--- src/rtl/ws2812_ram_reader.sv ---
`default_nettype none
// ============================================================================
// Module      : ws2812_ram_reader
// Description : Reads per-LED colour words from an on-chip RAM port, reorders
//               them to GRB and serialises them as a WS2812 bitstream, with a
//               low latch period after every frame. Frames repeat while
//               enable is high.
// Revision    : 1.0 - initial release
// ============================================================================
module ws2812_ram_reader #(
    parameter int NUM_LEDS     = 60,
    parameter int BASE_ADDR    = 0,
    parameter int READ_LATENCY = 1,
    parameter int T0H          = 20,
    parameter int T1H          = 40,
    parameter int T_BIT        = 63,
    parameter int T_LATCH      = 3000
) (
    input  logic        clk_clk,
    input  logic        reset_reset,
    input  logic        enable,
    output logic [12:0] ram_mm_address,
    output logic        ram_mm_chipselect,
    output logic        ram_mm_clken,
    output logic        ram_mm_write,
    input  logic [31:0] ram_mm_readdata,
    output logic [31:0] ram_mm_writedata,
    output logic [3:0]  ram_mm_byteenable,
    output logic        led_dout,
    output logic        busy,
    output logic        frame_done
);

    // Counter widths
    localparam int CW = $clog2(T_BIT);
    localparam int LW = (T_LATCH > 1) ? $clog2(T_LATCH) : 1;
    localparam int RW = $clog2(READ_LATENCY + 1);

    localparam logic [CW-1:0] C_BIT_LAST   = CW'(T_BIT - 1);
    localparam logic [CW-1:0] C_T0H        = CW'(T0H);
    localparam logic [CW-1:0] C_T1H        = CW'(T1H);
    localparam logic [LW-1:0] C_LATCH_LAST = LW'(T_LATCH - 1);
    localparam logic [LW-1:0] C_LATCH_PEN  = LW'(T_LATCH - 2);
    localparam logic [RW-1:0] C_RL         = RW'(READ_LATENCY);
    localparam logic [12:0]   C_BASE       = 13'(BASE_ADDR);
    localparam logic [12:0]   C_LAST_IDX   = 13'(NUM_LEDS - 1);
    // Line level on counter 0 of a bit, for a '0' and a '1' bit
    localparam logic          C_HI0_0      = (T0H > 0);
    localparam logic          C_HI0_1      = (T1H > 0);

    typedef enum logic [2:0] {
        S_IDLE  = 3'd0,
        S_FETCH = 3'd1,
        S_WAIT  = 3'd2,
        S_SHIFT = 3'd3,
        S_LATCH = 3'd4
    } state_t;

    state_t          state_q;
    logic [12:0]     addr_q;
    logic            cs_q;
    logic            dout_q;
    logic            busy_q;
    logic            fd_q;
    logic [12:0]     idx_q;
    logic [4:0]      bit_q;
    logic [CW-1:0]   cnt_q;
    logic [RW-1:0]   lat_q;
    logic            pf_pend_q;
    logic [LW-1:0]   lcnt_q;
    logic [23:0]     shift_q;
    logic [23:0]     next_q;

    logic [23:0]     w_rd_grb;
    logic [CW-1:0]   w_cnt_inc;
    logic [CW-1:0]   w_thr;
    logic            unused_rd_hi;

    // RAM word is {pad, R, G, B}; the LED wants G, R, B MSB first
    assign w_rd_grb     = {ram_mm_readdata[15:8], ram_mm_readdata[23:16], ram_mm_readdata[7:0]};
    assign w_cnt_inc    = cnt_q + CW'(1);
    assign w_thr        = shift_q[23] ? C_T1H : C_T0H;
    assign unused_rd_hi = ^ram_mm_readdata[31:24];

    // Frame sequencer: fetch, prefetch, bit timing and latch in one FSM
    always_ff @(posedge clk_clk) begin
        if (reset_reset) begin
            state_q   <= S_IDLE;
            addr_q    <= '0;
            cs_q      <= 1'b0;
            dout_q    <= 1'b0;
            busy_q    <= 1'b0;
            fd_q      <= 1'b0;
            idx_q     <= '0;
            bit_q     <= '0;
            cnt_q     <= '0;
            lat_q     <= '0;
            pf_pend_q <= 1'b0;
            lcnt_q    <= '0;
            shift_q   <= '0;
            next_q    <= '0;
        end else begin
            cs_q <= 1'b0;
            fd_q <= 1'b0;
            case (state_q)
                S_IDLE: begin
                    if (enable) begin
                        state_q <= S_FETCH;
                        busy_q  <= 1'b1;
                        cs_q    <= 1'b1;
                        addr_q  <= C_BASE;
                        idx_q   <= '0;
                    end
                end

                S_FETCH: begin
                    // Strobe was raised on entry; count latency from here
                    state_q <= S_WAIT;
                    lat_q   <= RW'(1);
                end

                S_WAIT: begin
                    if (lat_q == C_RL) begin
                        shift_q <= w_rd_grb;
                        cnt_q   <= '0;
                        bit_q   <= '0;
                        dout_q  <= w_rd_grb[23] ? C_HI0_1 : C_HI0_0;
                        state_q <= S_SHIFT;
                    end else begin
                        lat_q <= lat_q + RW'(1);
                    end
                end

                S_SHIFT: begin
                    // Capture the next LED's word once its read has landed
                    if (pf_pend_q) begin
                        if (lat_q == C_RL) begin
                            next_q    <= w_rd_grb;
                            pf_pend_q <= 1'b0;
                        end else begin
                            lat_q <= lat_q + RW'(1);
                        end
                    end

                    if (cnt_q == C_BIT_LAST) begin
                        cnt_q <= '0;
                        if (bit_q == 5'd23) begin
                            if (idx_q == C_LAST_IDX) begin
                                state_q <= S_LATCH;
                                dout_q  <= 1'b0;
                                lcnt_q  <= '0;
                                if (T_LATCH == 1) begin
                                    fd_q <= 1'b1;
                                end
                            end else begin
                                idx_q   <= idx_q + 13'd1;
                                bit_q   <= '0;
                                shift_q <= next_q;
                                dout_q  <= next_q[23] ? C_HI0_1 : C_HI0_0;
                            end
                        end else begin
                            bit_q   <= bit_q + 5'd1;
                            shift_q <= {shift_q[22:0], 1'b0};
                            dout_q  <= shift_q[22] ? C_HI0_1 : C_HI0_0;
                            // Strobe lands on counter 0 of bit 23
                            if (bit_q == 5'd22 && idx_q != C_LAST_IDX) begin
                                cs_q      <= 1'b1;
                                addr_q    <= C_BASE + idx_q + 13'd1;
                                pf_pend_q <= 1'b1;
                                lat_q     <= '0;
                            end
                        end
                    end else begin
                        cnt_q  <= w_cnt_inc;
                        dout_q <= (w_cnt_inc < w_thr);
                    end
                end

                S_LATCH: begin
                    if (lcnt_q == C_LATCH_LAST) begin
                        idx_q <= '0;
                        if (enable) begin
                            state_q <= S_FETCH;
                            cs_q    <= 1'b1;
                            addr_q  <= C_BASE;
                        end else begin
                            state_q <= S_IDLE;
                            busy_q  <= 1'b0;
                        end
                    end else begin
                        lcnt_q <= lcnt_q + LW'(1);
                        if (lcnt_q == C_LATCH_PEN) begin
                            fd_q <= 1'b1;
                        end
                    end
                end

                default: begin
                    state_q <= S_IDLE;
                end
            endcase
        end
    end

    assign ram_mm_address    = addr_q;
    assign ram_mm_chipselect = cs_q;
    assign ram_mm_clken      = 1'b1;
    assign ram_mm_write      = 1'b0;
    assign ram_mm_writedata  = 32'h0000_0000;
    assign ram_mm_byteenable = 4'hF;
    assign led_dout          = dout_q;
    assign busy              = busy_q;
    assign frame_done        = fd_q;

endmodule
`default_nettype wire

--- config.mk ---
export PLATFORM = ihp-sg13g2
export DESIGN_NAME = ws2812_ram_reader
export DESIGN_NICKNAME = d
export VERILOG_FILES = /design/src/rtl/ws2812_ram_reader.sv
export SDC_FILE = /design/constraint.sdc
export NUM_CORES = 1
export LEC_CHECK = 0
export BUFFER_PORTS_ARGS = -buffer_cell sg13g2_buf_2
export CAP_MARGIN = 5
export CELL_PAD_IN_SITES_DETAIL_PLACEMENT = 1
export CELL_PAD_IN_SITES_GLOBAL_PLACEMENT = 1
export CORE_MARGIN = 30
export CORE_UTILIZATION = 30
export DETAILED_ROUTE_END_ITERATION = 8
export PLACE_DENSITY_LB_ADDON = 0.1
export SLEW_MARGIN = 30
export SYNTH_ARGS = -nofsm -noshare
export SYNTH_HDL_FRONTEND = slang
export SYNTH_SLANG_ARGS = --single-unit
--- constraint.sdc ---
create_clock -name clk_clk -period 1.7 [get_ports clk_clk]
set_input_delay 0.255 -clock clk_clk [delete_from_list [all_inputs] [get_ports clk_clk]]
set_output_delay 0.255 -clock clk_clk [all_outputs]
set_load 0.03 [all_outputs]
==> results by stage, run 1 <==
STA:
- The max-slew violation total from the final report is 0.
- The max-fanout violation count is 1.
- The highest clock rate is 634 MHz.
- The tightest slew margin relative to the limit is 87.8%.
- The final critical path time including I/O delays and setup is about 1600 ps.
- Setup violations remaining at the end of the flow were counted as 0.
- The minimum hold slack is 131 ps.
- The clock skew is about 5.5 ps.
- The pin slew with the least headroom to its limit is 306 ps.
- In the finished design, the share of the clock period the worst path needs comes to roughly 93%.
- The count of final hold-check violations is 0.

Layout:
- In the final layout, the multi-input gates occupy 4880 sq um.
- The post-route netlist has around a tenth of its cells at a drive strength greater than 1.
- The layout has ~2.7k filler cells.
- The layout-stage area growth over the synthesis result is 18.6%.
- The number of antenna diodes in the final layout is 0.
- In the final layout, flip-flops and latches occupy about 5200 sq um.
- After the last flow step, the layout net total stands at slightly below 1k.

Floorplanning:
- The floorplan step set the die width to about 250 microns.
- The area of the die is 63,800 sq um.
- The chip height is 253 microns.
- 90 I/O pins were placed.
- The starting utilization of the core area is 30.6%.
- After floorplanning, the core was sized to cover roughly 36,000 sq um.
- The floorplan has 50 rows.
- For this floorplan the total number of well-tap instances is 0.

Setup path:
- The worst setup path is launched from a flop.
- For the worst setup path, the data arrival time is 1750 ps.
- Together, buffers and inverters on the worst path number 4.
- The kind of cell with the highest combined delay on the critical path is simple AND/OR/NAND/NOR gates.
- The cell with the most instances on the worst path is sg13g2_buf_1.
- The signal on the critical path passes through nand4_1 -> buf_2 -> buf_1 -> nor3_2 -> and2_1 -> a22oi_1 -> buf_8 -> buf_1 -> nand3b_1 -> a21oi_1.
- The longest individual stage delay on the worst path is approximately 230 ps.
- STA puts the critical path data required time at 1870 ps.
- The worst setup path is captured at a flop.
- The worst setup path is of the flop to flop kind.
- The library cell contributing the largest single delay on the critical path is sg13g2_dfrbpq_1.
- Along the worst path, the maximum fanout reaches 7.

Clock network:
- The tree built by TritonCTS fans out to roughly 110 sinks.
- The H-tree generated during clock tree synthesis spans 4 levels.
- The largest buffer count on any clock path is 2.
- The number of hold buffers added after CTS is 0.
- TritonCTS built the clock tree.
- The clock-pin slew reported for the worst setup and hold paths after clock tree synthesis is approximately 30 ps.
- The number of buffers added by the clock tree synthesis step is 17.
- The clock tree root driver cell is sg13g2_buf_8.
- The clock network latency to the later pin of the worst-skew pair is 300 ps.

Status:
- The flow ran to the end, but the final reports show violations.
- The final reports fail on max-fanout violations.

Place:
- Once detailed placement completed, the half-perimeter wirelength came to ~20,000 microns.
- The count of input and output buffers is 43.
- Routability-driven placement finished with a final weighted congestion of ~0.5.

Power and ir drop:
- The static leakage is around 1400 nW.
- The maximum VDD drop is between 7 and 8 mV.
- After layout, the design draws a total of ~0.0064 W.
- The power density normalized to cell area is approximately 480 nW/um^2.

Route:
- The first-pass detailed-route iteration total is 4.
- Dividing the detail-routed wire length by the instance count gives approximately 26 microns.
- The detailed-route vias per instance is ~5.6.
- Summing over every cut layer, the via total after detailed routing is roughly 5.3k.
- In the routed design, unresolved DRC markers number 0.
- The count of nets left with antenna violations once routing finished came out at 0.
- For this block, the routed nets add up to between 20,000 and 30,000 microns of wire.
- The count of routing violations after the opening detailed-route iteration is 178.

GRT:
- The aggregate global-route resource usage is 5.25%.
- The largest net degree at the start of global routing is 17.
- The via count of the first global-routing pass was about 6k.
- The first global-routing pass estimated just under 40,000 microns of wire.
- The total overflow left after global routing is 0.
- The initial antenna violation count came to 0.

Logic synthesis:
- For this run, the number of Yosys warnings is 1.
- The sequential area share after synthesis is a little under half.
- The count of different cell masters after synthesis is 38.
- The gate count after technology mapping is 760.
- The post-synthesis instance area is 11,100 sq um.
- The post-synthesis sequential element count is between 100 and 150.
- Averaged over all synthesized cells, the footprint is approximately 15 sq um.

Min path:
- The type of the most critical hold path is input pin to flop.

Job:
- The tool flagged a number of max-cap violations equal to 0.
[kinds of logic after synthesis]
group                     share of synthesized area [%]
AOI/OAI and AO/OA                                  18.1
xor gates and xnor gates                           1.96
buffers and inverters                              9.43
DFF                                                46.7
muxes                                             0.979
other                                             0.131
and+or+nand+nor                                    22.7
[power breakdown]
part	switching, W	internal, W
Clock	0.000771	0.00142
Sequential	0.0000548	0.00351
Combinational	0.000405	0.000218
[flip-flops by register name, summed over array words and instances (netlist names)]
name               cells
bit_q                  5
busy                   1
cnt_q                  6
frame_done             1
idx_q                 13
lat_q                  1
lcnt_q                12
led_dout               1
next_q                24
pf_pend_q              1
ram_mm_address        13
ram_mm_chipselect      1
shift_q               24
state_q                3
[metrics by stage]
| stage | utilization [%] | area [sq um] | setup TNS (ps) | worst slack [ps] | cells |
|---|---|---|---|---|---|
| after floorplan | - | 12200 | 0 | 265 | 902 |
| after CTS | 36.1 | 13100 | 0 | 25.6 | 946 |
| after global routing | 36.3 | 13200 | -315 | -40.1 | 955 |
| after global placement | 33.9 | 12300 | 0 | 74.6 | 923 |
| after detailed placement | 33.9 | 12300 | 0 | 55.6 | 923 |
| final | 36.3 | 13200 | 0 | 122 | 955 |
[per-layer routing]
| layer | part of all wire (%) | up-vias | wire (microns) | global-route usage [%] |
|---|---|---|---|---|
| Metal1 | - | 2871 | - | - |
| Metal2 | 56 | 2442 | 14000 | 13.4 |
| Metal3 | 43 | 29 | 10900 | 8.16 |
| Metal4 | 0.70 | 0 | 175 | 0.0267 |
| Metal5 | 0 | - | 0 | 0 |
[path summary, 6_finish.rpt]
path                      start                 end  slack, ps  cells past startpoint
max                    cnt_q[3]  ram_mm_address[10]        120                     10
min          ram_mm_readdata[4]           next_q[4]        130                      3
max reg2reg            cnt_q[3]  ram_mm_address[10]        120                     10
min reg2reg         shift_q[18]         shift_q[18]        280                      2
[worst reg2reg max path, stage delays in order, from the launching register on]
cell	delay [ps]
sg13g2_dfrbpq_1	230
sg13g2_nand4_1	120
sg13g2_buf_2	120
sg13g2_buf_1	90
sg13g2_nor3_2	140
sg13g2_and2_1	180
sg13g2_a22oi_1	100
sg13g2_buf_8	110
sg13g2_buf_1	90
sg13g2_nand3b_1	140
sg13g2_a21oi_1	100
[area by class of cell]
cell class                      instances  share of cell area, %
Inverter                               25                   1.03
Clock buffer                           17                   5.68
Tie cell                              144                   7.93
Sequential cell                       106                   39.4
Multi-Input combinational cell        523                   37.0
Clock inverter                          6                  0.248
Timing Repair Buffer                  134                   8.71
[placed cells by master, fill, tap and decap left out, drive strengths merged]
| master | n |
|---|---|
| and4 | 3 |
| nor2b | 9 |
| a221oi | 3 |
| xnor2 | 11 |
| a22oi | 9 |
| or3 | 4 |
| xor2 | 4 |
| nor3 | 10 |
| o21ai | 78 |
| dfrbpq | 106 |
| tiehi | 111 |
| nand4 | 12 |
| and3 | 8 |
| a21oi | 123 |
| nand2 | 137 |
| nor2 | 31 |
| inv | 31 |
| or2 | 1 |
| or4 | 3 |
| a21o | 3 |
| mux2 | 6 |
| nand2b | 7 |
| tielo | 33 |
| nor4 | 13 |
| nand3 | 14 |
| nand3b | 15 |
| buf | 151 |
| and2 | 19 |
[what timing repair did]
action	in CTS	in global routing
gates resized for setup	0	6
setup buffers	0	9
setup endpoints to repair	0	50
[synthesized netlist by cell type]
cell               n  share of area, %
sg13g2_buf_2      26               2.1
sg13g2_a22oi_1     9              0.88
sg13g2_nor2_2      1             0.098
sg13g2_nand2_2     3              0.29
sg13g2_tiehi       1             0.065
sg13g2_nand3_1    14               1.1
sg13g2_nor3_2      3              0.44
sg13g2_or2_1       1             0.082
sg13g2_and3_1      8              0.91
sg13g2_or4_1       3              0.39
sg13g2_and2_1     18               1.5
sg13g2_a221oi_1    3              0.39
sg13g2_nor3_1      7              0.57
sg13g2_inv_1      25               1.2
sg13g2_nor4_2      2              0.39
sg13g2_and4_1      3              0.39
sg13g2_a21oi_2     1              0.13
sg13g2_xnor2_1    11               1.4
sg13g2_nor2b_2     1              0.11
sg13g2_nor2b_1     8              0.65
sg13g2_and2_2      1             0.098
sg13g2_nand4_1    12               1.2
sg13g2_buf_1      69               4.5
sg13g2_buf_4       4              0.52
sg13g2_nor2_1     30               2.0
sg13g2_mux2_1      6              0.98
sg13g2_a21o_1      3              0.34
sg13g2_a21oi_1   122                10
sg13g2_nand2_1   134               8.7
sg13g2_dfrbpq_1  106                47
sg13g2_or3_1       4              0.46
sg13g2_xor2_1      4              0.52
sg13g2_nand3b_1   15               1.7
sg13g2_buf_8       5               1.1
sg13g2_tielo       1             0.065
sg13g2_nand2b_1    7              0.57
sg13g2_nor4_1     11               1.1
sg13g2_o21ai_1    78               6.4
(Power assumes the default switching activity.)
==> run 2, diff against run 1 <==
--- a/config.mk
+++ b/config.mk
@@ -5,6 +5,7 @@
 export SDC_FILE = /design/constraint.sdc
 export NUM_CORES = 1
 export LEC_CHECK = 0
+export ABC_AREA = 1
 export BUFFER_PORTS_ARGS = -buffer_cell sg13g2_buf_2
 export CAP_MARGIN = 5
 export CELL_PAD_IN_SITES_DETAIL_PLACEMENT = 1
==> run 2 against run 1 <==
Effect of this change: the run still ends with max-fanout violations unresolved; final cell count unchanged; highest routed layer unchanged; global-route usage decreased by 0.29 points; critical path type unchanged; core utilization is 0.19 points higher.
==> results by stage, run 2 <==
Setup path:
- The critical path starts at bit_q[0].
- The number of cells on the worst reg-to-reg path came to 10 (unchanged).
- The startpoint identified for the worst register-to-register timing path is bit_q[0].
- The type of the setup path with the least slack is flop to flop.
- The worst setup path is launched from a flop.
- Among all stages on the critical path, the largest delay is contributed by sg13g2_dfrbpq_1.
- The critical path data required time is 1870 ps (about the same).
- The worst reg-to-reg setup slack is 200 ps (+80 ps).
- Walking the worst path, the cells encountered are nand2_1 -> inv_1 -> nand2_1 -> inv_1 -> buf_1 -> buf_1 -> nand2_1 -> a22oi_1 -> nor2b_1 -> nor3_1.
- By instance count, the cell type seen most on the critical path is sg13g2_nand2_1.
- In this design, the largest share of critical-path delay is due to buffers and inverters.
- The biggest fanout along the worst timing path is 8 (+1).
- The longest individual stage delay on the worst path is 210 ps (-20 ps).
- The worst setup path is captured at a flop.
- The number of buffers and inverters on the critical path was 4 (unchanged).
- The endpoint of the worst-slack reg-to-reg timing path is shift_q[1].
- The arrival time at the worst endpoint is 1670 ps (-80 ps).

GRT:
- The final global-route overflow total is 0 (unchanged).
- The wire length of the first global-routing pass was 35,800 microns (-9.7%).
- The initial antenna violation count was 0 (unchanged).
- The largest net degree at the start of global routing came to 17 (unchanged).
- The aggregate global-route resource usage was 4.97% (-0.29 points).
- The via count of the first global-routing pass was 5,503 (-6.4%).

STA:
- The highest clock rate is 669 MHz (+5.5%).
- The pin slew with the least headroom to its limit is 340 ps (+33.6 ps).
- Setup repair after global routing left no endpoint under its margin.
- The clock skew was 5.01 ps (-0.465 ps).
- The count of final hold-check violations is 0 (unchanged).
- The worst path setup slack after routing is 204 ps (+82.0 ps).
- The max-slew violation total from the final report came to 0 (unchanged).
- The tightest slew margin relative to the limit is 86.4% (-1.3 points).
- The final-layout setup total negative slack is 0 ps (unchanged).
- The final critical path time including I/O delays and setup is 1500 ps (-82.0 ps).
- The final number of setup-violating endpoints is 0 (unchanged).
- The max-fanout violation count was 1 (unchanged).
- The post-route clock period utilization was 88.0% (-4.8 points).

Clock network:
- The clock tree root driver cell is sg13g2_buf_8.
- The number of H-tree levels is 4 (unchanged).
- The TritonCTS clock tree is built.
- The TritonCTS sink count was 106 (unchanged).
- The clock network latency to the later pin of the worst-skew pair is 300 ps (about the same).
- The number of buffers added by the clock tree synthesis step is 17 (unchanged).
- The number of hold buffers added after CTS is 0 (unchanged).
- The clock-pin slew reported for the worst setup and hold paths after clock tree synthesis was 30 ps (about the same).
- The largest buffer count on any clock path is 2 (unchanged).

Floorplanning:
- The count of pins on the block boundary is 90 (unchanged).
- The total number of tap cells was 0 (unchanged).
- The chip height came to 248 microns (-1.9%).
- The area of the core is 34,700 sq um (-4.4%).
- The x dimension of the die is 248 microns (-1.9%).
- The area of the die was 61,400 sq um (-3.7%).
- The starting utilization of the core area is 30.5% (-0.11 points).
- The number of standard-cell rows in the floorplan was 49 (-2.0%).

Power and ir drop:
- The maximum VDD drop is 6.80 mV (-7.5%).
- The power density normalized to cell area is 606 nW/um^2 (+25%).
- The static leakage is 1340 nW (-5.1%).

Layout:
- The final net count came to 986 (unchanged).
- Leaving out fill and tap cells, the most frequent cell in the layout is sg13g2_tiehi.
- The largest registers in the layout are next_q (24), shift_q (24).
- The number of inserted diodes is 0 (unchanged).
- The layout cell share with drive strength beyond 1 is 9.84% (+0.21 points).
- The area growth from synthesis to layout is 19.6%.
- In the layout the commonest cells are 111 x sg13g2_tiehi, 106 x sg13g2_dfrbpq_1, 101 x sg13g2_inv_1, 98 x sg13g2_nor2_1, 93 x sg13g2_a21oi_1.

Route:
- The average routed wire per standard cell is 23.5 microns (-10%).
- The detailed-route vias per instance is 5.29 (-5.5%).
- The via total after detailed routing came to 5,048 (-5.5%).
- The routed wire length was 22,500 microns (-10%).
- The first-pass detailed-route iteration total is 4 (unchanged).
- The count of routing violations after the opening detailed-route iteration was 166 (-6.7%).
- The number of remaining DRC errors is 0 (unchanged).
- The number of nets with antenna violations after detailed routing is 0 (unchanged).

Logic synthesis:
- The sequential area share after synthesis is 49.1% (+2.4 points).
- The post-synthesis simple-gate area fraction was 24.4% (+1.6 points).
- The gate count after technology mapping is 763 (+0.39%).
- Sorting the synthesized cells by area gives the leading types as sg13g2_dfrbpq_1 49%, sg13g2_a21oi_1 8.1%, sg13g2_nor2_1 6.9%, sg13g2_nand2_1 5.2%, sg13g2_inv_1 4.9%.
- After synthesis, the largest family of logic cells by area is simple AND/OR/NAND/NOR gates.
- The post-synthesis sequential element count came to 106 (unchanged).
- The compound-gate portion of the synthesized area is 14.6% (-3.4 points).
- The share of the synthesized area in the top cell type is 49.1% (+2.4 points).
- The mean cell area of the mapped netlist was 13.9 sq um (-5.2%).
- The library cell with the highest instance count after synthesis is sg13g2_dfrbpq_1.
- In the synthesized netlist, the cells that appear most often are 106 x sg13g2_dfrbpq_1, 100 x sg13g2_nor2_1, 95 x sg13g2_inv_1, 94 x sg13g2_a21oi_1, 76 x sg13g2_nand2_1.
- The library cell with the largest summed area after synthesis is sg13g2_dfrbpq_1.
- The dominant synthesized flop cell is sg13g2_dfrbpq_1.
- The post-synthesis instance area is 10,600 sq um (-4.8%).
- The fraction of synthesized area in multiplexers is 0% (-0.98 points).
- The number of warnings reported in the yosys synthesis log is 1 (unchanged).
- The xor and xnor area share after synthesis was 0.411% (-1.5 points).
- The count of different cell masters after synthesis is 32 (-16%).

Place:
- The count of input and output buffers is 43 (unchanged).
- The final weighted congestion of routability-driven global placement is 0.509 (-0.84%).
- The pre-CTS setup slack is 54.2 ps (-1.39 ps).
- The total half-perimeter wirelength after legalization and detailed placement is 18,200 microns (-9.1%).

Min path:
- The endpoint with the worst hold slack is next_q[17].
- The number of cells on the worst hold path was 3 (unchanged).
- In this run the most critical hold path is launched from ram_mm_readdata[9].
- The min-delay analysis places its worst path in the category input pin to flop.

Job:
- The max-capacitance violation count is 0 (unchanged).

Status:
- The final reports fail on max-fanout violations.
- The run finished, with violations left.
run 2: tightest hold or removal path: cells and delay by family:
family | cells | cell delay (ps)
buffers and inverters | 1 | 60
AO/OA/AOI/OAI | 2 | 120
run 2: worst max path at each step:
stage / cells after the start / slack [ps] / to
2_1_floorplan: 11 / 520 / shift_q[0]
3_3_place_gp: 11 / 80 / shift_q[10]
3_5_place_dp: 11 / 50 / shift_q[10]
4_1_cts: 11 / 30 / shift_q[15]
5_1_grt: 10 / 0.3 / shift_q[14]
6_report: 10 / 200 / shift_q[1]
run 2: power breakdown:
group	switching, W	total, W	internal [W]
logic	0.000935	0.00143	0.000492
registers	0.000157	0.00408	0.00392
clock network	0.000751	0.00217	0.00142
total	0.00184	0.00768	0.00583
run 2: logic make-up (layout without fill, tap and decap cells):
family / Yosys count / after routing
buffers and inverters: 177 / 227
xor gates and xnor gates: 3 / 3
and+or+nand+nor: 312 / 312
AOI/OAI and AO/OA: 163 / 163
other: 2 / 144
DFF: 106 / 106
run 2: cell type report:
type	instances	area (sq um)
sequential	106	5190
clock inverter	6	32.7
timing repair buffer	106	898
multi-input combinational	478	4200
tie	144	1050
clock buffer	17	749
fill	2571	22000
inverter	98	550
run 2: routing by layer:
layer	global-route usage (%)	wire length, microns	part of all wire, %	up-vias
Metal3	7.99	9960	44	35
Metal5	0	0	0	-
Metal2	12.3	12400	55	2265
Metal4	0.00703	173	0.77	0
Metal1	-	-	-	2748
run 2: repair_timing:
action | CTS | global route
hold endpoints to repair | 0 | 0
resized for setup | 0 | 7
setup buffers | 0 | 2
setup endpoints to repair | 0 | 43
run 2: per-stage QoR:
step,util [%],hold WS (ps),total power (W),area [sq um],cells
after floorplan,-,266,0.00513,11600,905
after global placement,34.1,279,0.00549,11800,930
after detailed placement,34.1,288,0.00553,11800,930
after CTS,36.4,147,0.00774,12600,953
after global routing,36.5,137,0.00806,12700,955
final,36.5,172,0.00768,12700,955
==> run 3, diff against run 2 <==
--- a/config.mk
+++ b/config.mk
@@ -6,13 +6,13 @@
 export NUM_CORES = 1
 export LEC_CHECK = 0
 export ABC_AREA = 1
-export BUFFER_PORTS_ARGS = -buffer_cell sg13g2_buf_2
 export CAP_MARGIN = 5
 export CELL_PAD_IN_SITES_DETAIL_PLACEMENT = 1
 export CELL_PAD_IN_SITES_GLOBAL_PLACEMENT = 1
 export CORE_MARGIN = 30
 export CORE_UTILIZATION = 30
 export DETAILED_ROUTE_END_ITERATION = 8
+export DONT_BUFFER_PORTS = 1
 export PLACE_DENSITY_LB_ADDON = 0.1
 export SLEW_MARGIN = 30
 export SYNTH_ARGS = -nofsm -noshare
==> run 3 against run 2 <==
Effect of this change: the run still ends with max-fanout violations unresolved; core utilization down 1.2 points; final cell count down 4.7%; via count down 4.7%; count of clock-buffer cells in the layout unchanged; register-to-register slack worse by 20 ps; sequential share of layout area up 1.4 points; largest cell class unchanged; largest power group unchanged; highest routed layer unchanged.
==> results by stage, run 3 (synthesis gave the netlist of run 2 again) <==
Floorplanning:
- The area of the die is 61,400 sq um (unchanged).
- The area of the core was 34,700 sq um (unchanged).
- The count of pins on the block boundary is 90 (unchanged).
- The number of standard-cell rows in the floorplan is 49 (unchanged).
- The chip height is 248 microns (unchanged).
- The starting utilization of the core area is 30.5% (unchanged).
- The x dimension of the die is 248 microns (unchanged).
- The total number of tap cells is 0 (unchanged).

Layout:
- The finished layout cell area is 12,300 sq um (-3.2%).
- The number of inserted diodes is 0 (unchanged).
- Leaving out fill and tap cells, the most frequent cell in the layout is sg13g2_tiehi.
- The count of placed standard cells in the final layout, fillers left out was 910 (-4.7%).
- The layout-stage area growth over the synthesis result is 15.8%.
- The final net count was 941 (-4.6%).
- The layout cell share with drive strength beyond 1 was 5.27% (-4.6 points).
- The largest registers in the layout are next_q (24), shift_q (24).
- In the layout the commonest cells are 111 x sg13g2_tiehi, 106 x sg13g2_dfrbpq_1, 101 x sg13g2_inv_1, 100 x sg13g2_nor2_1, 94 x sg13g2_a21oi_1.

Clock network:
- The clock network latency to the later pin of the worst-skew pair is 300 ps (about the same).
- The clock-pin slew reported for the worst setup and hold paths after clock tree synthesis came to 30 ps (about the same).
- Clock tree synthesis selected as its root buffer the cell sg13g2_buf_8.
- The number of buffers added by the clock tree synthesis step was 17 (unchanged).
- The TritonCTS sink count is 106 (unchanged).
- The number of hold buffers added after CTS is 0 (unchanged).
- The number of H-tree levels is 4 (unchanged).
- The TritonCTS clock tree is built.
- The largest buffer count on any clock path is 2 (unchanged).

STA:
- The post-route clock period utilization came to 89.1% (+1.1 points).
- Setup repair after global routing could not meet its margin everywhere.
- The count of final hold-check violations is 0 (unchanged).
- The minimum hold slack is 17.5 ps (-154 ps).
- The worst path setup slack after routing is 186 ps (-18.3 ps).
- The final critical path time including I/O delays and setup is 1510 ps (+18.3 ps).
- The max-fanout violation count is 1 (unchanged).
- The tightest slew margin relative to the limit is 87.1% (+0.63 points).
- The highest clock rate is 661 MHz (-1.2%).
- The final number of setup-violating endpoints is 0 (unchanged).
- The pin slew with the least headroom to its limit was 324 ps (-15.8 ps).
- The max-slew violation total from the final report came to 0 (unchanged).
- The clock skew was 2.85 ps (-2.16 ps).

Power and ir drop:
- The share of power burned in combinational logic is 16.2% (-2.4 points).
- The power density normalized to cell area is 616 nW/um^2 (+1.6%).
- The internal portion of total power is 0.00577 W (-0.99%).
- The switching portion of total power was 23.5% (-0.50 points).
- The maximum VDD drop is 4.51 mV (-34%).
- The clock network fraction of design power came to 28.6% (+0.3 points).
- The static leakage is 1360 nW (+2.0%).
- The sequential cell fraction of total power came to 55.3% (+2.2 points).
- The switching power summed over all nets is 0.00178 W (-3.7%).
- The final total power came to 0.00755 W (-1.6%).

GRT:
- The final global-route overflow total is 0 (unchanged).
- The global routing stage identified its most utilized layer as Metal2.
- The aggregate global-route resource usage is 4.83% (-0.13 points).
- The initial antenna violation count is 0 (unchanged).
- The largest net degree at the start of global routing came to 59 (+42).
- The fraction of Metal2 tracks used by global routing came to 11.9% (-0.45 points).
- The Metal3 usage in global routing is 7.86% (-0.14 points).
- The via count of the first global-routing pass came to 5,235 (-4.9%).
- The wire length of the first global-routing pass came to 34,700 microns (-3.2%).
- The global-route Metal4 utilization is 0.0422% (+0.035 points).

Setup path:
- The setup path with the least slack is of type flop to flop.
- The arrival time at the worst endpoint is 1680 ps (about the same).
- The longest individual stage delay on the worst path was 200 ps (about the same).
- The slowest stage of the critical path is the sg13g2_dfrbpq_1 cell.
- The worst setup path is launched from a flop.
- The worst reg-to-reg setup slack came to 190 ps (-20 ps).
- The critical path data required time is 1870 ps (about the same).
- The cell with the most instances on the worst path is sg13g2_buf_1.
- The signal on the critical path passes through inv_1 -> nor2_2 -> nand2_2 -> buf_1 -> buf_1 -> buf_1 -> a21oi_1 -> a22oi_1 -> nor2b_1 -> nor3_1.
- The kind of end point of the critical path is a flop.
- The biggest fanout along the worst timing path is 8 (unchanged).

Route:
- The via total after detailed routing is 4,813 (-4.7%).
- The total length of routed Metal3 wires is 9920 microns (-0.37%).
- The Metal2 wire length is 12,000 microns (-2.9%).
- The routed wire length is 22,000 microns (-2.2%).
- The routed length on Metal4 was 81 microns (-53%).
- The first-pass detailed-route iteration total is 4 (unchanged).
- The count of routing violations after the opening detailed-route iteration is 148 (-11%).
- The detailed-route vias per instance is 5.29 (about the same).
- The number of remaining DRC errors is 0 (unchanged).
- The average routed wire per standard cell came to 24.2 microns (+2.6%).
- The number of nets with antenna violations after detailed routing is 0 (unchanged).

Place:
- The area after detailed placement is 11,400 sq um (-3.3%).
- The total instance count after detailed placement came to 885 (-4.8%).
- The count of input and output buffers is 0 (-100%).
- The total half-perimeter wirelength after legalization and detailed placement came to 17,500 microns (-3.4%).
- The pre-CTS setup slack is 58.3 ps (+4.02 ps).
- The final weighted congestion of routability-driven global placement came to 0.506 (-0.53%).

Status:
- The checks that failed: max-fanout violations.
- The flow ran to the end, but the final reports show violations.

Job:
- The max-capacitance violation count is 0 (unchanged).

Min path:
- The type of the most critical hold path is input pin to flop.
[run 3: worst max-delay path: cells and delay by family, from the launching register on]
kind / cells / cell delay (ps)
buffers and inverters: 4 / 600
AO/OA/AOI/OAI: 2 / 160
flip-flops: 1 / 200
AND/OR/NAND/NOR: 4 / 440
[run 3: path summary, 6_finish.rpt]
| check | depth (start not counted) | endpoint | start |
|---|---|---|---|
| worst max-delay path | 10 | shift_q[10] | state_q[1] |
| worst min-delay path | 1 | idx_q[3] | reset_reset |
| worst max register to register | 10 | shift_q[10] | state_q[1] |
| worst min register to register | 2 | next_q[21] | next_q[21] |
[run 3: through the flow]
stage          util (%)  TNS (ps)
3_3_place_gp       33.0         0
5_1_grt            35.4     -18.6
3_5_place_dp       33.0         0
2_1_floorplan         -         0
6_report           35.4         0
4_1_cts            35.2         0
[run 3: final cells by class]
class                   count  area (sq um)
clock buffers              17           749
clock inverters             6          32.7
repair buffers             61           499
flip-flops and latches    106          5190
tie cells                 144          1050
inverters                  98           550
fillers                  2555         22400
multi-input cells         478          4190
[run 3: routing by layer]
layer | up-vias | part of all wire, %
Metal5 | - | 0
Metal4 | 0 | 0.37
Metal3 | 12 | 45
Metal2 | 2136 | 55
Metal1 | 2665 | -
[run 3: power groups by stage]
stage          combinational (W)  sequential, W  clock [W]
6_report                 0.00122        0.00417    0.00216
5_1_grt                  0.00140        0.00422    0.00232
4_1_cts                  0.00123        0.00419    0.00224
3_5_place_dp             0.00122        0.00422          0
3_3_place_gp             0.00119        0.00421          0
2_1_floorplan           0.000972        0.00415          0
[run 3: repair_timing]
item	in CTS	in global routing
endpoints found under the setup margin	0	48
resized for setup	0	6
setup buffers	0	2
